## src/rtl/enc8to3_rr_if.sv

```systemverilog
// Handshake bundle between the round-robin encoder and its consumer.
// The master side is the encoder, which issues indices. The slave side requests and accepts them.
interface enc8to3_rr_if;
    logic       en;
    logic [7:0] req;
    logic [2:0] out;
    logic       out_valid;
    logic       out_ready;
    logic [7:0] pending;
    logic       busy;

    modport master (
        input  en,
        input  req,
        input  out_ready,
        output out,
        output out_valid,
        output pending,
        output busy
    );

    modport slave (
        output en,
        output req,
        output out_ready,
        input  out,
        input  out_valid,
        input  pending,
        input  busy
    );
endinterface

```

## src/rtl/enc8to3_rr.sv

```systemverilog
// Registered 8:3 round-robin encoder. It latches request pulses and issues them one at a time as 3-bit indices.
// Each issued index is delivered over a valid/ready handshake.
module enc8to3_rr (
    input  logic        clk,
    input  logic        rst_n,
    enc8to3_rr_if.master bus
);
    logic [7:0] pending_reg, pending_next;
    logic [2:0] out_reg, out_next;
    logic       out_valid_reg, out_valid_next;
    logic [2:0] ptr_reg, ptr_next;

    logic [7:0] rotated;
    logic [2:0] offset;
    logic [2:0] sel_idx;
    logic       free;
    logic       issue;

    // rotated[gi] is the pending bit gi positions past the pointer, so the lowest set bit wins.
    generate
        for (genvar gi = 0; gi < 8; gi++) begin : g_rot
            assign rotated[gi] = pending_reg[3'(ptr_reg + 3'(gi))];
        end
    endgenerate

    always_comb begin
        offset = 3'd0;
        for (int k = 7; k >= 0; k--) begin
            if (rotated[k]) begin
                offset = 3'(k);
            end
        end
    end

    assign sel_idx = ptr_reg + offset;
    assign free    = !out_valid_reg || bus.out_ready;
    assign issue   = bus.en && free && (pending_reg != 8'd0);

    always_comb begin
        pending_next   = pending_reg;
        out_next       = out_reg;
        out_valid_next = out_valid_reg;
        ptr_next       = ptr_reg;
        if (issue) begin
            pending_next[sel_idx] = 1'b0;
            out_next              = sel_idx;
            out_valid_next        = 1'b1;
            ptr_next              = sel_idx + 3'd1;
        end else if (free) begin
            out_valid_next = 1'b0;
        end
        // Set is applied after clear, so a request that arrives on its own issue cycle is kept.
        if (bus.en) begin
            pending_next = pending_next | bus.req;
        end
    end

    always_ff @(posedge clk) begin
        if (!rst_n) begin
            pending_reg   <= 8'd0;
            out_reg       <= 3'd0;
            out_valid_reg <= 1'b0;
            ptr_reg       <= 3'd0;
        end else begin
            pending_reg   <= pending_next;
            out_reg       <= out_next;
            out_valid_reg <= out_valid_next;
            ptr_reg       <= ptr_next;
        end
    end

    assign bus.out       = out_reg;
    assign bus.out_valid = out_valid_reg;
    assign bus.pending   = pending_reg;
    assign bus.busy      = (pending_reg != 8'd0) || out_valid_reg;
endmodule

```

## src/flat_wrapper.sv

```systemverilog
// flat-port wrapper written by rule: the top's interface ports become plain ports
module enc8to3_rr_flat 
  (clk, rst_n, bus_en, bus_req, bus_out_ready, bus_out, bus_out_valid, bus_pending, bus_busy);
  enc8to3_rr_if bus_i ();
  input  logic clk;
  input  logic rst_n;
  input wire logic [$bits(bus_i.en)-1:0] bus_en;
  input wire logic [$bits(bus_i.req)-1:0] bus_req;
  input wire logic [$bits(bus_i.out_ready)-1:0] bus_out_ready;
  output wire logic [$bits(bus_i.out)-1:0] bus_out;
  output wire logic [$bits(bus_i.out_valid)-1:0] bus_out_valid;
  output wire logic [$bits(bus_i.pending)-1:0] bus_pending;
  output wire logic [$bits(bus_i.busy)-1:0] bus_busy;
  assign bus_i.en = bus_en;
  assign bus_i.req = bus_req;
  assign bus_i.out_ready = bus_out_ready;
  assign bus_out = bus_i.out;
  assign bus_out_valid = bus_i.out_valid;
  assign bus_pending = bus_i.pending;
  assign bus_busy = bus_i.busy;
  enc8to3_rr u_core (.clk(clk), .rst_n(rst_n), .bus(bus_i));
endmodule
```

## config.mk

```make
export PLATFORM = asap7
export DESIGN_NAME = enc8to3_rr_flat
export DESIGN_NICKNAME = d
export VERILOG_FILES = /design/src/rtl/enc8to3_rr_if.sv /design/src/rtl/enc8to3_rr.sv /design/src/flat_wrapper.sv
export SDC_FILE = /design/constraint.sdc
export NUM_CORES = 1
export LEC_CHECK = 0
export CAP_MARGIN = 10
export CORE_MARGIN = 1
export CORE_UTILIZATION = 63
export CORNER = BC
export CTS_BUF_LIST = BUFx4_ASAP7_75t_R BUFx8_ASAP7_75t_R BUFx16f_ASAP7_75t_R
export DETAILED_ROUTE_END_ITERATION = 16
export DONT_BUFFER_PORTS = 1
export PLACE_DENSITY = 0.85
export SLEW_MARGIN = 5
export SYNTH_ARGS = -nofsm -noshare
export SYNTH_HDL_FRONTEND = slang
export SYNTH_SLANG_ARGS = --single-unit
```

## constraint.sdc

```tcl
# times in ps, capacitances in fF
create_clock -name clk -period 410 [get_ports clk]
set_clock_uncertainty 10 [all_clocks]
set_input_delay 61.5 -clock clk [delete_from_list [all_inputs] [get_ports clk]]
set_output_delay 61.5 -clock clk [all_outputs]
set_load 1 [all_outputs]
```

==> results of run 1 <==
[per-stage QoR]
| step | utilization (%) | hold WS (ps) | instance area, um^2 | cells | setup WS [ps] |
|---|---|---|---|---|---|
| 6_report | 68.9 | 12.2 | 20.7 | 203 | 33.0 |
| 5_1_grt | 68.9 | 11.3 | 20.7 | 203 | 25.5 |
| 4_1_cts | 68.9 | 12.2 | 20.7 | 203 | 36.5 |
| 3_5_place_dp | 67.7 | 41.0 | 20.3 | 199 | 33.3 |
| 3_3_place_gp | 67.7 | 40.5 | 20.3 | 199 | 36.1 |
| 2_1_floorplan | - | 38.5 | 19.8 | 165 | 20.5 |
[layout make-up]
class / instances / share of cell area [%]
multi-input cells: 124 / 66.0
flip-flops and latches: 15 / 21.1
well taps: 40 / 5.64
inverters: 16 / 3.52
repair buffers: 4 / 1.97
clock buffers: 3 / 1.48
clock inverters: 1 / 0.282
[cells by family after synthesis]
kind of cell	count (synthesis)
adder cells (fa/ha/maj)	1
flip-flops	15
buffers and inverters	26
AND/OR/NAND/NOR	54
XOR/XNOR	12
AO/OA/AOI/OAI	57
[layer usage]
layer / up-vias / wire, um
M1: 581 / -
M2: 791 / 117
M3: 109 / 191
M4: 16 / 48
M5: 0 / 9
M6: 0 / 0
M7: - / 0
[critical path: stages, from the launching register on]
cell and delay (ps):
DFFHQNx1_ASAP7_75t_R 47, BUFx6f_ASAP7_75t_R 25, NAND2x1_ASAP7_75t_R 10, OA211x2_ASAP7_75t_R 29, OR3x1_ASAP7_75t_R 27, AO22x1_ASAP7_75t_R 23
OA221x2_ASAP7_75t_R 23, OA21x2_ASAP7_75t_R 23, NAND2x1_ASAP7_75t_R 15, FAx1_ASAP7_75t_R 19, XOR2x2_ASAP7_75t_R 29, XNOR2x2_ASAP7_75t_R 30
OR2x2_ASAP7_75t_R 20, AO21x1_ASAP7_75t_R 16, OA211x2_ASAP7_75t_R 21
[layout by cell type (no fill, tap or decap)]
master	instances
OA211x2_ASAP7_75t_R	26
OR3x1_ASAP7_75t_R	20
NAND2x1_ASAP7_75t_R	19
DFFHQNx1_ASAP7_75t_R	15
INVx1_ASAP7_75t_R	14
AO21x1_ASAP7_75t_R	10
XNOR2x2_ASAP7_75t_R	6
OA21x2_ASAP7_75t_R	6
OR2x2_ASAP7_75t_R	5
AND2x2_ASAP7_75t_R	4
XNOR2x1_ASAP7_75t_R	4
INVx2_ASAP7_75t_R	3
AO22x1_ASAP7_75t_R	3
AOI22x1_ASAP7_75t_R	3
AO32x1_ASAP7_75t_R	3
AOI21x1_ASAP7_75t_R	3
BUFx4_ASAP7_75t_R	3
BUFx3_ASAP7_75t_R	3
NOR3x1_ASAP7_75t_R	2
XOR2x2_ASAP7_75t_R	2
NOR2x1_ASAP7_75t_R	2
OA221x2_ASAP7_75t_R	1
AO221x1_ASAP7_75t_R	1
OR4x1_ASAP7_75t_R	1
OR5x1_ASAP7_75t_R	1
OAI21x1_ASAP7_75t_R	1
FAx1_ASAP7_75t_R	1
BUFx6f_ASAP7_75t_R	1
[final timing paths]
check                          from               endpoint  slack [ps]  cells after the start
setup / recovery  u_core.ptr_reg[1]  u_core.bus.pending[1]          33                     14
hold / removal                rst_n   u_core.bus.out_valid          12                      1
setup reg to reg  u_core.ptr_reg[1]  u_core.bus.pending[1]          33                     14
hold reg to reg   u_core.bus.out[0]      u_core.bus.out[0]          41                      3
==> summary.txt, run 1 <==
Outcome
  – Outcome: finished clean

CTS
  – CTS Root Cell: BUFx4_ASAP7_75t_R
  – Latest clock arrival within the worst-skew pair: 38 ps
  – Post-cts hold buffer count: 0
  – Clock-pin transition on the worst setup and hold timing paths: 15 ps
  – H-tree levels: 1
  – CTS Buffer Depth: 2
  – Clk sinks: 15
  – Post_cts resized: 0
  – Number of setup buffers added after CTS: 0
  – TritonCTS Buffers: 3
  – CTS tree: built

STA
  – Part of the cycle the worst path needs: 92.0%
  – TNS Setup: 0 ps
  – Final setup viols: 0
  – Hold violation total from the final report: 0
  – Slew at the pin with the worst max-slew slack: 56.5 ps
  – Fmax: 2.65 GHz
  – Normalized max-slew margin: 82.3%
  – Unrepaired setup endpoints after global routing: no
  – Fin. max-slew vios: 0
  – Final critical path time including I/O delays and setup: 377 ps

Finish
  – Number of flip-flops under the largest register name: 8
  – Sequential standard cell area: 4.37 um^2
  – Number of nets in the finished design: 177
  – Layout fillers: 165
  – Multi-input combinational cell area: 13.6 um^2
  – Number of antenna diodes: 0
  – Area growth syn-to-layout: 4.42%
  – Fraction of layout instances using a drive strength above 1: 36.8%

Yosys
  – Synthesized-area fraction occupied by xor and xnor cells: 10.0%
  – Combinational family with the most area after synthesis: compound AO/OA/AOI/OAI gates
  – Post-Synthesis Net Count: 178
  – Cell area after synthesis: 19.8 um^2
  – Post-synthesis average cell area: 0.120 um^2
  – Count of warnings emitted by yosys: 1
  – Asr flop ratio synth: 0%
  – Top cell type's share of synthesized area: 22.1%
  – Most frequent cells after synthesis: 26 x OA211x2_ASAP7_75t_R, 20 x OR3x1_ASAP7_75t_R, 19 x NAND2x1_ASAP7_75t_R
  – Post-synthesis sequential area ratio: 22.1%
  – Register bit total from synthesis: 15
  – Synth area leaders: DFFHQNx1_ASAP7_75t_R 22%, OA211x2_ASAP7_75t_R 15%, OR3x1_ASAP7_75t_R 8.8%, NAND2x1_ASAP7_75t_R 8.4%, XNOR2x2_ASAP7_75t_R 4.9%
  – Simple logic cell fraction of the synthesized area: 24.8%
  – Gate count after technology mapping: 165
  – Cell taking the most area after synthesis: DFFHQNx1_ASAP7_75t_R
  – Adder and majority cell fraction of the synthesized area: 1.03%
  – Most frequently used cell type in the post-synthesis netlist: OA211x2_ASAP7_75t_R
  – Fraction of the mapped netlist area in compound gates: 33.0%
  – Yosys cell types: 30
  – Main flop type after synthesis: DFFHQNx1_ASAP7_75t_R

Critical path
  – Worst Path Required: 435 ps
  – Setup crit end kind: flip-flop
  – Type of origin of the critical path: flip-flop
  – Largest fanout of any net on the critical path: 29
  – Type of the worst setup path: flip-flop to flip-flop
  – Data arrival, critical path: 402 ps

Floorplan
  – Core Footprint: 30.0 um^2
  – Number of standard-cell rows in the floorplan: 20
  – Overall die width: 7.61 um
  – Die Footprint: 57.9 um^2
  – Starting utilization of the core area: 66.0%
  – Top-Level Pins: 25
  – Height of the chip: 7.61 um

Flow run
  – Max Cap Violations: 0

Routing
  – Count of routing violations after the opening detailed-route iteration: 37
  – Avg Vias per Cell: 7.37
  – Total wire length after detailed routing: 367 um
  – Antenna Nets Post-Route: 0
  – Residual DRC: 0
  – 1st-pass router iterations: 4
  – Routed WL per cell: 1.81 um
  – DR vias: 1,497

Global route
  – Number of global-route vias before repair: 1,407
  – Grt M3 use: 16.8%
  – M4 Use GR: 3.32%
  – Remaining global-route overflow: 0
  – Global-route wire length before repair: 583 um
  – Global route hottest layer: M3
  – Overall Global Routing Usage: 7.55%
  – Maximum number of pins on one net before global-route repair: 30
  – Global routing usage on M2: 14.4%

Placement
  – HPWL after DPL: 302 um
  – Number of buffers inserted by port buffering: 0
  – RePlAce Congestion: 0.541

Worst hold path
  – Kind of path behind the tightest hold check: primary input to flip-flop
Power of run 1 is not shown: default switching activity piles up to over one toggle a cycle in this logic, so the estimate is an artifact.
==> run 2, diff against run 1 <==
CELL_PAD_IN_SITES_DETAIL_PLACEMENT = 1   (was unset)
CELL_PAD_IN_SITES_GLOBAL_PLACEMENT = 1   (was unset)
CORE_UTILIZATION = 49   (was 63)
PLACE_DENSITY = 0.86   (was 0.85)
==> summary.txt, run 2 (synthesis results as in run 1) <==
Placement
  – Place WS: 32.5 ps
  – Count of placed standard cells including taps: 206
  – Cell Area, Placed: 20.5 um^2
  – Number of buffers inserted by port buffering: 0
  – RePlAce Congestion: 0.539
  – HPWL after DPL: 351 um

STA
  – Slew at the pin with the worst max-slew slack: 45.6 ps
  – TNS Setup: 0 ps
  – Final critical path time including I/O delays and setup: 374 ps
  – Final setup viols: 0
  – Hold violation total from the final report: 0
  – Unrepaired setup endpoints after global routing: no
  – Fin. max-slew vios: 0
  – Fmax: 2.67 GHz
  – Normalized max-slew margin: 85.8%
  – Part of the cycle the worst path needs: 91.3%
  – Worst setup margin: 35.5 ps

CTS
  – Post-cts hold buffer count: 0
  – TritonCTS Buffers: 3
  – Latest clock arrival within the worst-skew pair: 37 ps
  – Number of setup buffers added after CTS: 0
  – Clock-pin transition on the worst setup and hold timing paths: 14 ps
  – Post_cts resized: 0
  – CTS tree: built
  – CTS Root Cell: BUFx4_ASAP7_75t_R
  – CTS Buffer Depth: 2
  – Clk sinks: 15
  – H-tree levels: 1

Finish
  – Number of flip-flops under the largest register name: 8
  – Area growth syn-to-layout: 5.67%
  – Number of nets in the finished design: 178
  – Number of antenna diodes: 0
  – Commonest non-fill, non-tap cell in the layout: OA211x2_ASAP7_75t_R
  – Highest-count cells in the layout ignoring fill and taps: 26 x OA211x2_ASAP7_75t_R, 20 x OR3x1_ASAP7_75t_R, 19 x NAND2x1_ASAP7_75t_R
  – Fraction of layout instances using a drive strength above 1: 37.2%
  – Post-Layout Cell Count: 210
  – Area of all placed cells without fillers: 20.9 um^2

Worst hold path
  – Kind of path behind the tightest hold check: primary input to flip-flop
  – Cells on Worst Hold Path: 1
  – Worst hold path endpoint: u_core.bus.out_valid
  – Launch instance of the worst min-delay path: rst_n

Routing
  – 1st-pass router iterations: 3
  – Residual DRC: 0
  – Count of routing violations after the opening detailed-route iteration: 43
  – Routed WL per cell: 2.07 um
  – Total wire length after detailed routing: 434 um
  – Avg Vias per Cell: 7.25
  – DR vias: 1,522
  – Antenna Nets Post-Route: 0

Critical path
  – Largest fanout of any net on the critical path: 11
  – Worst reg-to-reg setup slack: 36 ps
  – Type of the worst setup path: flip-flop to flip-flop
  – Worst Path Required: 437 ps
  – Worst reg2reg startpoint: u_core.ptr_reg[0]
  – Setup crit end kind: flip-flop
  – Reg2Reg Capture Point: u_core.bus.pending[2]
  – Number of cell instances on the worst register-to-register path: 13
  – Data arrival, critical path: 401 ps
  – Type of origin of the critical path: flip-flop

Floorplan
  – Overall die width: 8.36 um
  – Die Footprint: 69.9 um^2
  – Height of the chip: 8.36 um
  – Number of standard-cell rows in the floorplan: 23
  – Core Footprint: 39.2 um^2
  – Starting utilization of the core area: 50.5%
  – Top-Level Pins: 25

Flow run
  – Max Cap Violations: 0

Global route
  – Global-route wire length before repair: 702 um
  – Maximum number of pins on one net before global-route repair: 16
  – Remaining global-route overflow: 0
  – Number of global-route vias before repair: 1,459
  – Overall Global Routing Usage: 7.97%

Outcome
  – Outcome: finished clean
[run 2: cell count changes in the layout (fill, tap and decap cells not counted), sizes merged]
cell / delta
BUF: +2
INV: -1
[run 2: cell type report]
cell class | instances | area [um^2]
inverters | 16 | 0.729
well taps | 46 | 1.34
flip-flops and latches | 15 | 4.37
repair buffers | 5 | 0.437
fillers | 302 | 18.3
multi-input cells | 124 | 13.6
clock buffers | 4 | 0.408
[run 2: worst max-delay path, cell delays in order (launching register included)]
cell and delay, ps:
DFFHQNx1_ASAP7_75t_R 55, INVx2_ASAP7_75t_R 22, OA211x2_ASAP7_75t_R 36, OR3x1_ASAP7_75t_R 27, AO22x1_ASAP7_75t_R 23, OA221x2_ASAP7_75t_R 23, OA21x2_ASAP7_75t_R 23, NAND2x1_ASAP7_75t_R 15
FAx1_ASAP7_75t_R 19, XOR2x2_ASAP7_75t_R 29, XNOR2x2_ASAP7_75t_R 30, OR2x2_ASAP7_75t_R 20, AO21x1_ASAP7_75t_R 16, OA211x2_ASAP7_75t_R 22
[run 2: routing by layer]
layer | part of all wire (%) | global-route usage, % | up-vias | routed length (um)
M7 | 0 | 0 | - | 0
M4 | 9.2 | 3.15 | 13 | 40
M6 | 0 | 0 | 0 | 0
M2 | 35 | 15.9 | 855 | 152
M5 | 3.0 | 2.22 | 0 | 13
M3 | 53 | 17.4 | 70 | 228
M1 | - | - | 584 | -
[run 2: how the worst max path moves through the flow]
stage | cells past startpoint | end | from
2_1_floorplan | 13 | u_core.bus.pending[3] | u_core.ptr_reg[1]
3_3_place_gp | 14 | u_core.bus.pending[2] | u_core.ptr_reg[1]
3_5_place_dp | 13 | u_core.bus.pending[2] | u_core.ptr_reg[0]
4_1_cts | 14 | u_core.bus.pending[2] | u_core.ptr_reg[1]
5_1_grt | 14 | u_core.bus.pending[2] | u_core.ptr_reg[1]
6_report | 13 | u_core.bus.pending[2] | u_core.ptr_reg[0]
[run 2: metrics by stage]
stage	utilization, %	hold slack, ps
4_1_cts	53.4	13.0
3_5_place_dp	52.3	41.8
5_1_grt	53.4	12.4
6_report	53.4	13.0
2_1_floorplan	-	38.5
3_3_place_gp	52.3	41.1
Power of run 2 is left out for the same reason.
==> run 3, diff against run 2 <==
CTS_BUF_LIST = unset   (was BUFx4_ASAP7_75t_R BUFx8_ASAP7_75t_R BUFx16f_ASAP7_75t_R)
GPL_ROUTABILITY_DRIVEN = 0   (was unset)
==> summary.txt, run 3 (synthesis results as in run 1) <==
Critical path
  – Worst Path Buf+Inv: 1
  – Worst reg-to-reg setup slack: 35 ps
  – Critical-path cell list: BUFx3 > NAND2x1 > OA211x2 > OR3x1 > AO22x1 > OA221x2 > OA21x2 > NAND2x1 > FAx1 > XOR2x2 > XNOR2x2 > OR2x2 > AO21x1 > OA211x2
  – Master of the slowest instance on the critical path: DFFHQNx1_ASAP7_75t_R
  – Capture point of the worst path: u_core.bus.pending[2]
  – Top cell family by delay on the critical path: compound AO/OA/AOI/OAI gates
  – Worst reg2reg startpoint: u_core.ptr_reg[1]
  – WP depth: 14
  – Reg2Reg Capture Point: u_core.bus.pending[2]
  – Number of cell instances on the worst register-to-register path: 14
  – Type of origin of the critical path: flip-flop
  – Source of the critical timing path: u_core.ptr_reg[1]
  – Setup crit end kind: flip-flop
  – Max stage delay on crit path: 46 ps
  – Data arrival, critical path: 396 ps
  – Type of the worst setup path: flip-flop to flip-flop
  – Largest fanout of any net on the critical path: 15
  – Worst Path Required: 431 ps

CTS
  – CTS Buffer Depth: 2
  – Post_cts resized: 0
  – Clk sinks: 15
  – Clock-pin transition on the worst setup and hold timing paths: 20 ps
  – TritonCTS Buffers: 3
  – CTS Root Cell: BUFx2_ASAP7_75t_R
  – Number of setup buffers added after CTS: 0
  – Latest clock arrival within the worst-skew pair: 32 ps
  – Post-cts hold buffer count: 0
  – CTS tree: built
  – H-tree levels: 1

Routing
  – Residual DRC: 0
  – Total wire length after detailed routing: 434 um
  – Amount of wire on M4 after detailed routing: 43 um
  – Routed length on M2: 151 um
  – Count of routing violations after the opening detailed-route iteration: 45
  – DR vias: 1,498
  – Antenna Nets Post-Route: 0
  – Uppermost layer routed: M5
  – Routed WL per cell: 2.07 um
  – M3 routed WL: 225 um
  – Avg Vias per Cell: 7.13
  – 1st-pass router iterations: 3

Finish
  – Commonest non-fill, non-tap cell in the layout: OA211x2_ASAP7_75t_R
  – Number of antenna diodes: 0
  – Highest-count cells in the layout ignoring fill and taps: 26 x OA211x2_ASAP7_75t_R, 20 x OR3x1_ASAP7_75t_R, 19 x NAND2x1_ASAP7_75t_R
  – Area growth syn-to-layout: 5.08%
  – Layout fillers: 303
  – Fraction of the core area covered by cells at the end of the flow: 53.1%
  – Number of nets in the finished design: 178
  – Number of flip-flops under the largest register name: 8
  – Fraction of layout instances using a drive strength above 1: 37.2%

Global route
  – Overall Global Routing Usage: 7.98%
  – Number of global-route vias before repair: 1,464
  – Remaining global-route overflow: 0
  – Maximum number of pins on one net before global-route repair: 16
  – Global-route wire length before repair: 702 um

Placement
  – Number of buffers inserted by port buffering: 0
  – HPWL after DPL: 351 um
  – Place WS: 32.5 ps

STA
  – Normalized max-slew margin: 85.8%
  – Slew at the pin with the worst max-slew slack: 45.6 ps
  – Fmax: 2.67 GHz
  – Fin. max-slew vios: 0
  – Final critical path time including I/O delays and setup: 375 ps
  – Final setup viols: 0
  – Unrepaired setup endpoints after global routing: no
  – Worst setup margin: 35.0 ps
  – TNS Setup: 0 ps
  – Part of the cycle the worst path needs: 91.5%
  – Hold violation total from the final report: 0

Floorplan
  – Core Footprint: 39.2 um^2
  – Number of standard-cell rows in the floorplan: 23
  – Starting utilization of the core area: 50.5%
  – Die Footprint: 69.9 um^2
  – Height of the chip: 8.36 um
  – Overall die width: 8.36 um
  – Top-Level Pins: 25

Worst hold path
  – Kind of path behind the tightest hold check: primary input to flip-flop

Outcome
  – Outcome: finished clean

Flow run
  – Max Cap Violations: 0
[run 3: cell types whose count changed in the layout (fill, tap and decap cells not counted)]
cell               delta
BUFx2_ASAP7_75t_R     +4
BUFx4_ASAP7_75t_R     -4
[run 3: how the worst min path moves through the flow]
stage                       from                   end  slack [ps]  cells past startpoint
2_1_floorplan  u_core.bus.out[0]     u_core.bus.out[0]          39                      3
6_report                   rst_n  u_core.bus.out_valid          16                      1
4_1_cts                    rst_n  u_core.bus.out_valid          17                      1
5_1_grt                    rst_n  u_core.bus.out_valid          16                      1
3_5_place_dp   u_core.bus.out[0]     u_core.bus.out[0]          42                      3
3_3_place_gp   u_core.bus.out[0]     u_core.bus.out[0]          41                      3
[run 3: final cells by class]
class,instances,area [um^2],share of cell area (%)
clock buffers,4,0.292,1.40
well taps,46,1.34,6.44
multi-input cells,124,13.6,65.5
flip-flops and latches,15,4.37,21.0
inverters,16,0.729,3.50
repair buffers,5,0.437,2.10
[run 3: worst register-to-register path: cells and delay by family, from the launching register on]
family                   cells  stage delay (ps)
flip-flops                   1               46
adder cells (fa/ha/maj)      1               19
AO/OA/AOI/OAI                6              136
XOR/XNOR                     2               59
AND/OR/NAND/NOR              4               76
buffers and inverters        1               28
[run 3: metrics by stage]
step	cell area, um^2	hold WS (ps)	cells
detailed placement	20.5	41.8	206
CTS	20.8	16.8	210
finish	20.8	16.4	210
global placement	20.5	41.1	206
floorplan	19.8	38.5	165
global route	20.8	15.8	210
[run 3: routing by layer]
layer / GRT usage, % / up-vias
M7: 0 / -
M6: 0 / 0
M5: 2.22 / 0
M4: 3.15 / 15
M3: 17.4 / 75
M2: 15.9 / 824
M1: - / 584
Power of run 3 is left out for the same reason.
